==> config.mk <==
export PLATFORM = asap7
export DESIGN_NAME = fetch_align
export DESIGN_NICKNAME = d
export VERILOG_FILES = /design/src/rtl/fetch_align_pkg.sv /design/src/rtl/fetch_align_halfword_scan.sv /design/src/rtl/fetch_align.sv
export SDC_FILE = /design/constraint.sdc
export NUM_CORES = 1
export LEC_CHECK = 0
export ABC_AREA = 1
export BUFFER_PORTS_ARGS = -buffer_cell BUFx2_ASAP7_75t_R
export CAP_MARGIN = 20
export CORE_ASPECT_RATIO = 2
export CORE_MARGIN = 3
export CORE_UTILIZATION = 44
export CORNER = BC
export DETAILED_ROUTE_END_ITERATION = 7
export HOLD_SLACK_MARGIN = 15.0
export MAX_ROUTING_LAYER = M5
export PLACE_DENSITY = 0.64
export REMOVE_ABC_BUFFERS = 1
export SLEW_MARGIN = 20
export SYNTH_ARGS = -nofsm -noshare
export SYNTH_HDL_FRONTEND = slang
export SYNTH_SLANG_ARGS = --single-unit
==> constraint.sdc <==
# times in ps, capacitances in fF
create_clock -name i_clk -period 780 [get_ports i_clk]
set_clock_uncertainty 5 [all_clocks]
set_input_delay 39 -clock i_clk [delete_from_list [all_inputs] [get_ports i_clk]]
set_output_delay 39 -clock i_clk [all_outputs]
set_load 3 [all_outputs]
==> src/rtl/fetch_align_pkg.sv <==
// Shared constants, state encoding and the compressed-encoding test for the fetch aligner.
package fetch_align_pkg;

    localparam int WORD = 32;
    localparam int HALF = 16;
    localparam logic [1:0] OPC_FULL = 2'b11;

    typedef enum logic {
        EMPTY = 1'b0,
        HOLD  = 1'b1
    } state_e;

    function automatic logic is_compressed(input logic [1:0] opc);
        return opc != OPC_FULL;
    endfunction

endpackage

==> src/rtl/fetch_align_halfword_scan.sv <==
// Ripple scan of a fetch packet for instruction starts under RV compressed encoding.
module fetch_align_halfword_scan
    import fetch_align_pkg::*;
#(
    parameter int WIDTH  = 4,
    parameter int DWIDTH = 2 * WIDTH,
    parameter int BITS   = WORD * WIDTH,
    parameter int CNT_W  = $clog2(DWIDTH + 1)
) (
    input  logic [0:BITS-1]   packet_i,
    input  logic              origin_i,
    output logic [0:DWIDTH-1] start_o,
    output logic              straddle_o,
    output logic [CNT_W-1:0]  count_o
);

    always_comb begin
        int nxt;
        int cnt;
        nxt        = origin_i ? 1 : 0;
        cnt        = 0;
        start_o    = '0;
        straddle_o = 1'b0;
        for (int j = 0; j < DWIDTH; j++) begin
            if (j == nxt) begin
                start_o[j] = 1'b1;
                if (is_compressed(packet_i[j*HALF+HALF-2 +: 2])) begin
                    nxt = j + 1;
                    cnt = cnt + 1;
                end else if (j == DWIDTH - 1) begin
                    // upper half lives in the next packet
                    straddle_o = 1'b1;
                end else begin
                    nxt = j + 2;
                    cnt = cnt + 1;
                end
            end
        end
        count_o = CNT_W'(cnt);
    end

endmodule

==> src/rtl/fetch_align.sv <==
// Fetch-packet to decoder-bundle aligner with cross-packet stitching of 32-bit instructions.
module fetch_align
    import fetch_align_pkg::*;
#(
    parameter int WIDTH  = 4,
    parameter int BITS   = WORD * WIDTH,
    parameter int DWIDTH = 2 * WIDTH
) (
    input  logic                  i_clk,
    input  logic                  i_rst,
    input  logic                  i_flush,
    input  logic                  i_pkt_valid,
    output logic                  o_pkt_ready,
    input  logic [0:BITS-1]       i_packet,
    input  logic [31:0]           i_pc,
    output logic [0:WIDTH-1]      o_insn_valid,
    output logic [0:WIDTH*WORD-1] o_insn,
    output logic [0:WIDTH*32-1]   o_insn_pc,
    output logic [0:WIDTH-1]      o_insn_compressed,
    input  logic                  i_dec_ready
);

    localparam int CNT_W     = $clog2(DWIDTH + 1);
    localparam int CUR_W     = $clog2(DWIDTH + 2);
    localparam int PKT_BYTES = BITS / 8;

    state_e               state_q, state_d;
    logic [0:BITS-1]      pkt_q, pkt_d;
    logic [31:0]          pc_q, pc_d;
    logic [CUR_W-1:0]     cursor_q, cursor_d;
    logic                 stitch_q, stitch_d;
    logic                 carry_v_q, carry_v_d;
    logic [HALF-1:0]      carry_hw_q, carry_hw_d;
    logic [31:0]          carry_next_pc_q, carry_next_pc_d;

    logic [0:DWIDTH-1]    start;
    logic                 straddle;
    logic [CNT_W-1:0]     scan_count;
    logic [0:DWIDTH-1]    comp;
    logic [0:DWIDTH]      cmask;
    logic [CUR_W-1:0]     total;
    logic                 last_beat;
    logic                 beat_v;
    logic [0:WIDTH-1]     lane_v;
    logic [CUR_W-1:0]     lane_pos [WIDTH];
    logic [0:BITS+HALF-1] pkt_pad;

    fetch_align_halfword_scan #(
        .WIDTH  (WIDTH),
        .DWIDTH (DWIDTH),
        .BITS   (BITS),
        .CNT_W  (CNT_W)
    ) u_scan (
        .packet_i   (pkt_q),
        .origin_i   (stitch_q),
        .start_o    (start),
        .straddle_o (straddle),
        .count_o    (scan_count)
    );

    assign pkt_pad = {pkt_q, {HALF{1'b0}}};

    // Position 0 is the stitched carry instruction, position j+1 is halfword j.
    always_comb begin
        comp     = '0;
        cmask    = '0;
        cmask[0] = stitch_q;
        for (int j = 0; j < DWIDTH; j++) begin
            comp[j]      = is_compressed(pkt_q[j*HALF+HALF-2 +: 2]);
            cmask[j + 1] = start[j];
        end
        cmask[DWIDTH] = start[DWIDTH-1] & ~straddle;
    end

    assign total     = CUR_W'(scan_count) + CUR_W'(stitch_q);
    assign last_beat = (total - cursor_q) <= CUR_W'(WIDTH);
    assign beat_v    = (state_q == HOLD) && !i_rst;
    assign o_pkt_ready = !i_rst && !i_flush &&
                         ((state_q == EMPTY) || (last_beat && i_dec_ready));

    // cursor counts consumed instructions; lane L takes the instruction of rank cursor+L.
    always_comb begin
        int r;
        r      = 0;
        lane_v = '0;
        for (int l = 0; l < WIDTH; l++) lane_pos[l] = '0;
        for (int p = 0; p <= DWIDTH; p++) begin
            if (cmask[p]) begin
                for (int l = 0; l < WIDTH; l++) begin
                    if (r == int'(cursor_q) + l) begin
                        lane_v[l]   = 1'b1;
                        lane_pos[l] = CUR_W'(p);
                    end
                end
                r = r + 1;
            end
        end
    end

    always_comb begin
        int j;
        j                 = 0;
        o_insn_valid      = '0;
        o_insn            = '0;
        o_insn_pc         = '0;
        o_insn_compressed = '0;
        for (int l = 0; l < WIDTH; l++) begin
            if (beat_v && lane_v[l]) begin
                o_insn_valid[l] = 1'b1;
                if (lane_pos[l] == '0) begin
                    o_insn[l*WORD +: WORD] = {carry_hw_q, pkt_q[0 +: HALF]};
                    o_insn_pc[l*32 +: 32]  = pc_q - 32'd2;
                end else begin
                    j = int'(lane_pos[l]) - 1;
                    o_insn_compressed[l]   = comp[j];
                    o_insn[l*WORD +: WORD] = comp[j] ? {pkt_pad[j*HALF +: HALF], {HALF{1'b0}}}
                                                     : pkt_pad[j*HALF +: WORD];
                    o_insn_pc[l*32 +: 32]  = pc_q + 32'(2 * j);
                end
            end
        end
    end

    always_comb begin
        logic            cv;
        logic [HALF-1:0] chw;
        logic [31:0]     cnpc;
        state_d  = state_q;
        pkt_d    = pkt_q;
        pc_d     = pc_q;
        cursor_d = cursor_q;
        stitch_d = stitch_q;
        cv       = carry_v_q;
        chw      = carry_hw_q;
        cnpc     = carry_next_pc_q;
        if (state_q == HOLD && i_dec_ready) begin
            if (last_beat) begin
                state_d = EMPTY;
                cv      = straddle;
                chw     = pkt_q[(DWIDTH-1)*HALF +: HALF];
                cnpc    = pc_q + 32'(PKT_BYTES);
            end else begin
                cursor_d = cursor_q + CUR_W'(WIDTH);
            end
        end
        carry_v_d       = cv;
        carry_hw_d      = chw;
        carry_next_pc_d = cnpc;
        // A packet accepted on the last beat must see the carry that beat produces.
        if (i_pkt_valid && o_pkt_ready) begin
            state_d   = HOLD;
            pkt_d     = i_packet;
            pc_d      = i_pc;
            cursor_d  = '0;
            stitch_d  = cv && (i_pc == cnpc);
            carry_v_d = 1'b0;
        end
        if (i_flush) begin
            state_d   = EMPTY;
            cursor_d  = '0;
            stitch_d  = 1'b0;
            carry_v_d = 1'b0;
        end
    end

    always_ff @(posedge i_clk) begin
        if (i_rst) begin
            state_q   <= EMPTY;
            cursor_q  <= '0;
            stitch_q  <= 1'b0;
            carry_v_q <= 1'b0;
        end else begin
            state_q   <= state_d;
            cursor_q  <= cursor_d;
            stitch_q  <= stitch_d;
            carry_v_q <= carry_v_d;
        end
    end

    always_ff @(posedge i_clk) begin
        pkt_q           <= pkt_d;
        pc_q            <= pc_d;
        carry_hw_q      <= carry_hw_d;
        carry_next_pc_q <= carry_next_pc_d;
    end

endmodule
==> asap7_excerpts/config.mk <==
# From asap7/config.mk (excerpt)
# The design's config.mk overrides what is set with ?=.
export DONT_USE_CELLS          = *x1p*_ASAP7* *xp*_ASAP7*
export DONT_USE_CELLS          += SDF* ICG*
export MIN_ROUTING_LAYER       ?= M2
export MIN_CLK_ROUTING_LAYER   ?= M4
export MAX_ROUTING_LAYER       ?= M7
==> asap7_excerpts/tech.lef <==
# From asap7/lef/asap7_tech_1x_201209.lef (excerpt)
LAYER M1
  TYPE ROUTING ;
  DIRECTION VERTICAL ;
  PITCH 0.036 ;
  WIDTH 0.018 ;
END M1
LAYER M2
  TYPE ROUTING ;
  DIRECTION HORIZONTAL ;
  WIDTH 0.018 ;
  PITCH 0.045 0.036 ;
END M2
LAYER M3
  TYPE ROUTING ;
  DIRECTION VERTICAL ;
  PITCH 0.036 ;
  WIDTH 0.018 ;
END M3
LAYER M4
  TYPE ROUTING ;
  DIRECTION HORIZONTAL ;
  PITCH 0.048 ;
  WIDTH 0.024 ;
END M4
LAYER M5
  TYPE ROUTING ;
  DIRECTION VERTICAL ;
  PITCH 0.048 ;
  WIDTH 0.024 ;
END M5
LAYER M6
  TYPE ROUTING ;
  DIRECTION HORIZONTAL ;
  PITCH 0.064 ;
  WIDTH 0.032 ;
END M6
LAYER M7
  TYPE ROUTING ;
  DIRECTION VERTICAL ;
  PITCH 0.064 ;
  WIDTH 0.032 ;
  TYPE ROUTING ;
  DIRECTION VERTICAL ;
END M7
# From asap7/lef/asap7sc7p5t_28_R_1x_220121a.lef (excerpt)
SITE asap7sc7p5t
  CLASS CORE ;
  SIZE 0.054 BY 0.270 ;
END asap7sc7p5t
==> asap7_excerpts/setRC.tcl <==
# From asap7/setRC.tcl (excerpt)
# Resistance in kohm and capacitance in fF, per um of wire. Final timing uses extracted values instead.
set_layer_rc -layer M2 -resistance 4.62311E-02 -capacitance 1.84542E-01
set_layer_rc -layer M3 -resistance 3.63251E-02 -capacitance 1.53955E-01
set_layer_rc -layer M4 -resistance 2.03083E-02 -capacitance 1.89434E-01
set_layer_rc -layer M5 -resistance 1.93005E-02 -capacitance 1.71593E-01
set_layer_rc -layer M6 -resistance 1.18619E-02 -capacitance 1.76146E-01
set_layer_rc -layer M7 -resistance 1.25311E-02 -capacitance 1.47030E-01
set_wire_rc -signal -resistance 3.23151E-02 -capacitance 1.73323E-01
set_wire_rc -clock -resistance 5.13971E-02 -capacitance 1.44549E-01
==> asap7_excerpts/cells.lib <==
/* Parts of the Liberty data used for synthesis and timing (excerpt, values as in the source). It
   holds, for a selection of cell families, the type with the most instances after synthesis. It
   also covers part of the worst setup path after layout. Some of that path's arcs have their delay
   table, in full. Units and nominal conditions, the same in each file, are given once. Other cells,
   attributes and tables are omitted. */
/* asap7/lib/NLDM/asap7sc7p5t_AO_RVT_FF_nldm_211120.lib.gz */
library (asap7sc7p5t_AO_RVT_FF_nldm_211120) {
  delay_model : table_lookup;
  capacitive_load_unit (1,ff);
  leakage_power_unit : "1pW";
  time_unit : "1ps";
  voltage_unit : "1V";
  nom_temperature : 0;
  nom_voltage : 0.77;
  operating_conditions (PVT_0P77V_0C) {
    process : 1;
    temperature : 0;
    voltage : 0.77;
  }
  cell (AO21x1_ASAP7_75t_R) {
    area : 0.08748;
    leakage_power () {
      value : 82.0151;
    }
    pin (Y) {
      direction : output;
      function : "(A1 * A2) + (B)";
    }
    pin (A1) {
      direction : input;
      capacitance : 0.620008;
    }
    pin (A2) {
      direction : input;
      capacitance : 0.634173;
    }
    pin (B) {
      direction : input;
      capacitance : 0.634463;
    }
  }
}
/* asap7/lib/NLDM/asap7sc7p5t_INVBUF_RVT_FF_nldm_220122.lib.gz */
library (asap7sc7p5t_INVBUF_RVT_FF_nldm_211120) {
  cell (INVx1_ASAP7_75t_R) {
    area : 0.04374;
    leakage_power () {
      value : 32.6162;
    }
    pin (Y) {
      direction : output;
      function : "!A";
    }
    pin (A) {
      direction : input;
      capacitance : 0.683716;
    }
  }
}
/* asap7/lib/NLDM/asap7sc7p5t_OA_RVT_FF_nldm_211120.lib.gz */
library (asap7sc7p5t_OA_RVT_FF_nldm_211120) {
  lu_table_template (delay_template_7x7_x1) {
    variable_1 : input_net_transition;
    variable_2 : total_output_net_capacitance;
  }
  cell (OAI21x1_ASAP7_75t_R) {
    area : 0.11664;
    pin (Y) {
      direction : output;
      function : "(!A1 * !A2) + (!B)";
      timing () {
        related_pin : "A2";
        timing_sense : negative_unate;
        timing_type : combinational;
        cell_rise (delay_template_7x7_x1) {
          index_1 ("5, 10, 20, 40, 80, 160, 320");
          index_2 ("0.72, 1.44, 2.88, 5.76, 11.52, 23.04, 46.08");
          values ( \
            "7.62249, 9.5004, 13.1941, 20.5259, 35.1274, 64.3086, 122.646", \
            "8.79694, 10.7015, 14.4116, 21.754, 36.3768, 65.5727, 123.861", \
            "10.6223, 12.7978, 16.8088, 24.1873, 38.8103, 68.0325, 126.366", \
            "13.2696, 15.9262, 20.5735, 28.794, 43.4584, 72.717, 131.206", \
            "17.2274, 20.5181, 26.2519, 36.0986, 52.9224, 82.4706, 140.835", \
            "23.354, 27.4966, 34.5892, 46.7621, 66.4664, 100.974, 160.968", \
            "32.9131, 38.2257, 47.4283, 62.7154, 87.3468, 128.026, 197.173" \
          );
        }
      }
    }
    pin (A1) {
      direction : input;
      capacitance : 1.23921;
    }
    pin (A2) {
      direction : input;
      capacitance : 1.07892;
    }
    pin (B) {
      direction : input;
      capacitance : 1.37889;
    }
  }
}
/* asap7/lib/NLDM/asap7sc7p5t_SIMPLE_RVT_FF_nldm_211120.lib.gz */
library (asap7sc7p5t_SIMPLE_RVT_FF_nldm_250407) {
  lu_table_template (delay_template_7x7) {
    variable_1 : input_net_transition;
    variable_2 : total_output_net_capacitance;
  }
  cell (NAND2x1_ASAP7_75t_R) {
    area : 0.08748;
    cell_leakage_power : 73.0228;
    leakage_power () {
      value : 73.0228;
    }
    pin (Y) {
      direction : output;
      function : "(!A) + (!B)";
    }
    pin (A) {
      direction : input;
      capacitance : 1.07898;
    }
    pin (B) {
      direction : input;
      capacitance : 1.08055;
    }
  }
  cell (NAND2x2_ASAP7_75t_R) {
    area : 0.1458;
    pin (Y) {
      direction : output;
      function : "(!A) + (!B)";
      timing () {
        related_pin : "A";
        timing_sense : negative_unate;
        timing_type : combinational;
        cell_rise (delay_template_7x7) {
          index_1 ("5, 10, 20, 40, 80, 160, 320");
          index_2 ("1.44, 2.88, 5.76, 11.52, 23.04, 46.08, 92.16");
          values ( \
            "7.70223, 9.71987, 13.6363, 21.3366, 36.6264, 67.135, 128.084", \
            "9.34862, 11.3785, 15.3199, 23.0438, 38.3531, 68.8662, 129.848", \
            "12.2252, 14.6549, 18.7669, 26.515, 41.8539, 72.3806, 133.367", \
            "16.3774, 19.5022, 24.8643, 33.517, 48.88, 79.4439, 140.475", \
            "22.4811, 26.5498, 33.5988, 44.9362, 62.9085, 93.5507, 154.657", \
            "31.7285, 37.1278, 46.3945, 61.2255, 84.9883, 121.485, 183.076", \
            "46.8582, 53.7978, 65.5195, 85.1937, 116.415, 164.683, 238.864" \
          );
        }
      }
    }
    pin (A) {
      direction : input;
      capacitance : 2.09909;
    }
    pin (B) {
      direction : input;
      capacitance : 2.22176;
    }
  }
  cell (NOR2x1_ASAP7_75t_R) {
    area : 0.08748;
    cell_leakage_power : 45.8729;
    leakage_power () {
      value : 45.8729;
    }
    pin (Y) {
      direction : output;
      function : "(!A * !B)";
    }
    pin (A) {
      direction : input;
      capacitance : 1.08944;
    }
    pin (B) {
      direction : input;
      capacitance : 1.10419;
    }
  }
}
# Use of the excerpt's cells after synthesis
# cell_type n area_um2
set synth_cells_by_type {}
lappend synth_cells_by_type {NOR2x1 496 43.390}
lappend synth_cells_by_type {AO21x1 449 39.279}
lappend synth_cells_by_type {INVx1 382 16.709}
lappend synth_cells_by_type {NAND2x1 256 22.395}
lappend synth_cells_by_type {OAI21x1 86 10.031}
lappend synth_cells_by_type {NAND2x2 7 1.021}
lappend synth_cells_by_type {{types not in the excerpt (37)} 1746 234.928}
lappend synth_cells_by_type {{all cells} 3422 367.751}

# Cell delays on the worst setup path of the routed design
# Loads are pin plus wire capacitance. Wire resistance can move a delay away from a plain table lookup.
dict set report layout_launch {
  kind {register -> output}
  launch_clk_at_ps 66.1
}
# cell_type pins edges input_wire_delay_ps input_slew_ps load_cap_fF arc_delay_ps
set layout_arcs {}
lappend layout_arcs {DFFHQNx1 {CLK -> QN} {rise -> fall} 0.0 14.8 17.03 78.9}
lappend layout_arcs {NAND2x2 {A -> Y} {fall -> rise} 3.1 98.7 5.96 36.9}
lappend layout_arcs {NOR2x1 {B -> Y} {rise -> fall} 0.4 41.8 2.27 17.8}
lappend layout_arcs {BUFx3 {A -> Y} {fall -> fall} 0.2 21.5 22.39 31.5}
lappend layout_arcs {NOR2x1 {A -> Y} {fall -> rise} 1.6 45.3 1.98 17.0}
lappend layout_arcs {AND2x2 {A -> Y} {rise -> rise} 0.1 20.6 1.38 17.3}
lappend layout_arcs {AO21x1 {B -> Y} {rise -> rise} 0.1 9.3 4.18 20.8}
lappend layout_arcs {AO21x2 {A1 -> Y} {rise -> rise} 0.7 29.1 3.39 22.0}
lappend layout_arcs {INVx2 {A -> Y} {rise -> fall} 0.3 15.4 2.52 8.1}
lappend layout_arcs {NOR2x1 {B -> Y} {fall -> rise} 0.2 10.2 12.64 37.2}
lappend layout_arcs {INVx3 {A -> Y} {rise -> fall} 2.3 80.5 7.08 20.8}
lappend layout_arcs {AND2x2 {A -> Y} {fall -> fall} 0.4 29.1 1.86 22.9}
lappend layout_arcs {{(+2 left out)} -- -- -- -- -- --}
lappend layout_arcs {FAx1 {B -> CON} {fall -> rise} 23.7 120.7 1.91 47.5}
lappend layout_arcs {AO21x1 {A2 -> Y} {rise -> rise} 0.1 58.5 1.35 22.3}
lappend layout_arcs {MAJx2 {C -> Y} {rise -> rise} 0.2 12.3 4.09 22.8}
lappend layout_arcs {INVx1 {A -> Y} {rise -> fall} 0.6 19.3 2.05 11.7}
lappend layout_arcs {OAI21x1 {A1 -> Y} {fall -> rise} 0.2 15.0 3.47 17.8}
lappend layout_arcs {AOI21x1 {A2 -> Y} {rise -> fall} 0.2 26.6 3.51 15.4}
lappend layout_arcs {INVx1 {A -> Y} {fall -> rise} 0.3 22.6 1.27 11.3}
lappend layout_arcs {AOI21x1 {A1 -> Y} {rise -> fall} 0.0 13.5 2.80 12.9}
lappend layout_arcs {OAI21x1 {A2 -> Y} {fall -> rise} 0.4 18.2 0.97 11.0}
lappend layout_arcs {XOR2x2 {A -> Y} {rise -> rise} 0.1 13.1 1.16 25.2}
lappend layout_arcs {NOR2x1 {B -> Y} {rise -> fall} 0.1 8.1 0.62 6.3}
lappend layout_arcs {BUFx2 {A -> Y} {fall -> fall} 0.0 19.8 3.39 20.8}
dict set report layout_capture {
  t_arrival_ps 713.9
  required_ps 736.0
  slack_ps 22.1
}

==> summary.md <==
| Metric | Value |
|---|---|
| Inst Count DP | `approximately 4k` |
| Placed Area | `395.2 um^2` |
| Flop and latch count out of synthesis | `213` |
| Setup slack after layout | `22.11 ps` |
| Routed WL | `15.36 mm` |
| Die Ht | `46.88 um` |
| Crit path capture type | `output pin` |
| Pins over their slew limit | `0` |
| Max-Cap Viols | `0` |
| Gr usage total | `0.1838` |
| Initial DRT Pass Iterations | `4` |
| Setup bufs post-CTS | `0` |
| Unique masters post-synth | `43` |
| Initial Utilization | `0.4448` |
| Synth Instances | `3422` |
| Routed vias | `about 36k` |
| Pwr dens | `between 6000 and 7000 nW/um^2` |
| Flop pwr share | `0.277` |
| Clock power frac | `0.120` |
| Register area | `around 62 um^2` |
| Clock latency on the worst-skew pair | `about 68 ps` |
| Vias per Instance | `between 7 and 8` |
| Synth top area share | `0.1689` |
| Crit start category | `flop` |
| Flop2flop setup slack | `roughly 210 ps` |
| Largest net degree at the start of global routing | `57` |
| CTS Root Cell | `BUFx8` |
| Total CTS buffers | `13` |
| Hold Fails Final Rpt | `0` |
| Tightest Pin Transition | `between 200 and 250 ps` |
| Clk sinks | `213` |
| CP Max Fanout | `35` |
| Non-Filler Instances | `4617` |
| Vias in the first global route | `around 32k` |
| Reg-to-Reg Start | `stitch_q` |
| Net Sw Frac | `0.4383` |
| Post-synthesis sequential area ratio | `0.1689` |
| CTS tree | `done` |
| Largest cells by area after synthesis | `DFFHQNx1 17%, NOR2x1 12%, AO21x1 11%` |
| Synth-to-layout area growth | `21.40%` |
| Area of the die | `1240 um^2` |
| Final Setup Violations | `0` |
| Wire length on M4 | `approximately 2.2 mm` |
| Period minus WS final | `757.9 ps` |
| Post-DP HPWL | `11.95 mm` |
| Leak | `290.8 nW` |
| Pre-CTS setup slack | `102.5 ps` |
| DRT iter0 DRCs | `873` |
| Combinational Power Share | `0.603` |
| RSZ-0062 raised after global routing | `no` |
| Fmax | `1319 MHz` |
| # rows | `150` |
| Antenna viol nets, final | `0` |
| GRT overflow | `0` |
| First-pass GRT wire length | `about 21 mm` |
| Yosys top cell by area | `DFFHQNx1` |
| Worst slew margin | `0.3221` |
| Wirelength per Cell | `3.326 um` |
| Share of cells above drive strength 1 | `0.4177` |
| Clock transition at the registers of the reported paths | `~15 ps` |
| CP Class | `flop to output pin` |
| Fillers | `4648` |
| GPL Wtd Cong | `between 0.8 and 0.9` |
| Multi-input gate area | `roughly 270 um^2` |
| Util after Layout | `0.5400` |
| Ys flop type | `DFFHQNx1` |
| Final Power | `about 0.0028 W` |
| # IOs | `430` |
| DR WL M3 | `7.878 mm` |
| Final #Nets | `4481` |
| DRC Markers | `0` |
| # diodes | `0` |
| Fin area | `446.4 um^2` |
| Clk buf depth | `3` |
| Core area | `826.7 um^2` |
| Status | `completed` |
| Data arrival, critical path | `714 ps` |
| Top layer in use | `M5` |
| Hold Path Origin | `i_pc[17]` |
| Maximum VDD drop | `0.002570 V` |
| Post-Syn Area | `367.8 um^2` |
| Die X | `26.44 um` |
| Critical Path RT | `736 ps` |
| Net switching power | `0.001234 W` |
| Int Power | `approximately 0.0016 W` |
| Crit. Startpoint | `stitch_q` |
| Number of port buffers | `429` |
| Period utilization | `0.9717` |
| Async set-reset flop share out of synthesis | `0` |
| Routed M2 length | `4.363 mm` |
| H-tree level count | `1` |
| Syn avg cell area | `0.1075 um^2` |
| Synth warn | `1` |
| Hold Path Class | `primary input to flop` |
==> path summary, 6_finish.rpt <==
path	end	cells after the start
worst max register to register	pkt_q[108]	19
worst min-delay path	pc_q[17]	5
worst min register to register	carry_next_pc_q[5]	1
worst max-delay path	o_insn_pc[36]	25
==> worst max-delay path, cell delays in order, from the launching register on <==
cell and delay (ps):
DFFHQNx1 79, NAND2x2 37, NOR2x1 18, BUFx3 31, NOR2x1 17, AND2x2 17
AO21x1 21, AO21x2 22, INVx2 8, NOR2x1 37, INVx3 21, AND2x2 23
NAND2x1 16, INVx2 40, FAx1 47, AO21x1 22, MAJx2 23, INVx1 12
OAI21x1 18, AOI21x1 15, INVx1 11, AOI21x1 13, OAI21x1 11, XOR2x2 25
NOR2x1 6, BUFx2 21
==> flip-flops by register name (all words and copies together), names as in the netlist <==
signal and count:
carry_hw_q 16, carry_next_pc_q 32, carry_v_q 1, cursor_q 2
pc_q 32, pkt_q 128, state_q 1, stitch_q 1
==> routing by layer <==
layer | global-route usage | up-vias
M1 | - | 13240
M2 | 0.2593 | 19120
M3 | 0.3211 | 2984
M4 | 0.05406 | 563
M5 | 0.04564 | 0
M6 | - | 0
M7 | - | -
==> timing repair <==
action,4_1_cts,5_1_grt
gates resized for setup,0,1
setup endpoints to repair,0,1
hold endpoints to repair,163,0
hold buffers,630,0
==> power groups by stage <==
stage	combinational, W	clock (W)	sequential (W)
finish	0.00170	0.000339	0.000778
global route	0.00174	0.000351	0.000784
CTS	0.00167	0.000339	0.000777
detailed placement	0.00154	0	0.000789
global placement	0.00154	0	0.000789
floorplan	0.00133	0	0.000752
==> kinds of logic after synthesis <==
group	count (synthesis)	share of synthesized area
AO/OA/AOI/OAI	1102	0.3205
AND/OR/NAND/NOR	1258	0.3182
buffers and inverters	626	0.09479
adder cells (fa/ha/maj)	8	0.003647
flip-flops	213	0.1689
XOR/XNOR	215	0.09392
==> placed cells by master (no fill, tap or decap), types with 10 or more instances in the layout <==
| master | count |
|---|---|
| AO32x1 | 65 |
| AND3x1 | 147 |
| AO21x1 | 449 |
| NOR2x2 | 15 |
| AO22x1 | 33 |
| BUFx16f | 10 |
| DFFHQNx1 | 213 |
| OR2x2 | 10 |
| OA211x2 | 48 |
| AOI22x1 | 18 |
| OAI21x1 | 86 |
| AO221x1 | 81 |
| AND4x1 | 24 |
| NAND3x1 | 48 |
| NAND2x1 | 255 |
| NOR2x1 | 495 |
| AND2x2 | 208 |
| NOR3x1 | 16 |
| BUFx3 | 45 |
| BUFx2 | 1059 |
| INVx2 | 11 |
| AOI21x1 | 151 |
| OR4x1 | 12 |
| OA21x2 | 141 |
| OAI22x1 | 14 |
| XOR2x2 | 206 |
| INVx1 | 381 |
==> cells in the mapped netlist (65+ instances only) <==
cell type / instances
OAI21x1: 86
AO21x1: 449
AND3x1: 147
OA21x2: 141
AO32x1: 65
XOR2x2: 206
INVx1: 382
NOR2x1: 496
AOI21x1: 151
BUFx2: 216
AND2x2: 208
AO221x1: 81
DFFHQNx1: 213
NAND2x1: 256
==> area by class of cell <==
cell class              count  area share
clock inverters             3    0.001274
flip-flops and latches    213      0.1391
clock buffers              17     0.01065
repair buffers           1108      0.1831
multi-input cells        2583      0.6074
well taps                 300     0.01960
inverters                 393     0.03893
==> through the flow <==
stage	TNS, ps	hold WS, ps
2_1_floorplan	-81909	29.22
3_3_place_gp	0	29.83
3_5_place_dp	0	30.26
4_1_cts	0	15.06
5_1_grt	0	16.99
6_report	0	20.86
Note: power is estimated with default switching activity, not from simulation.
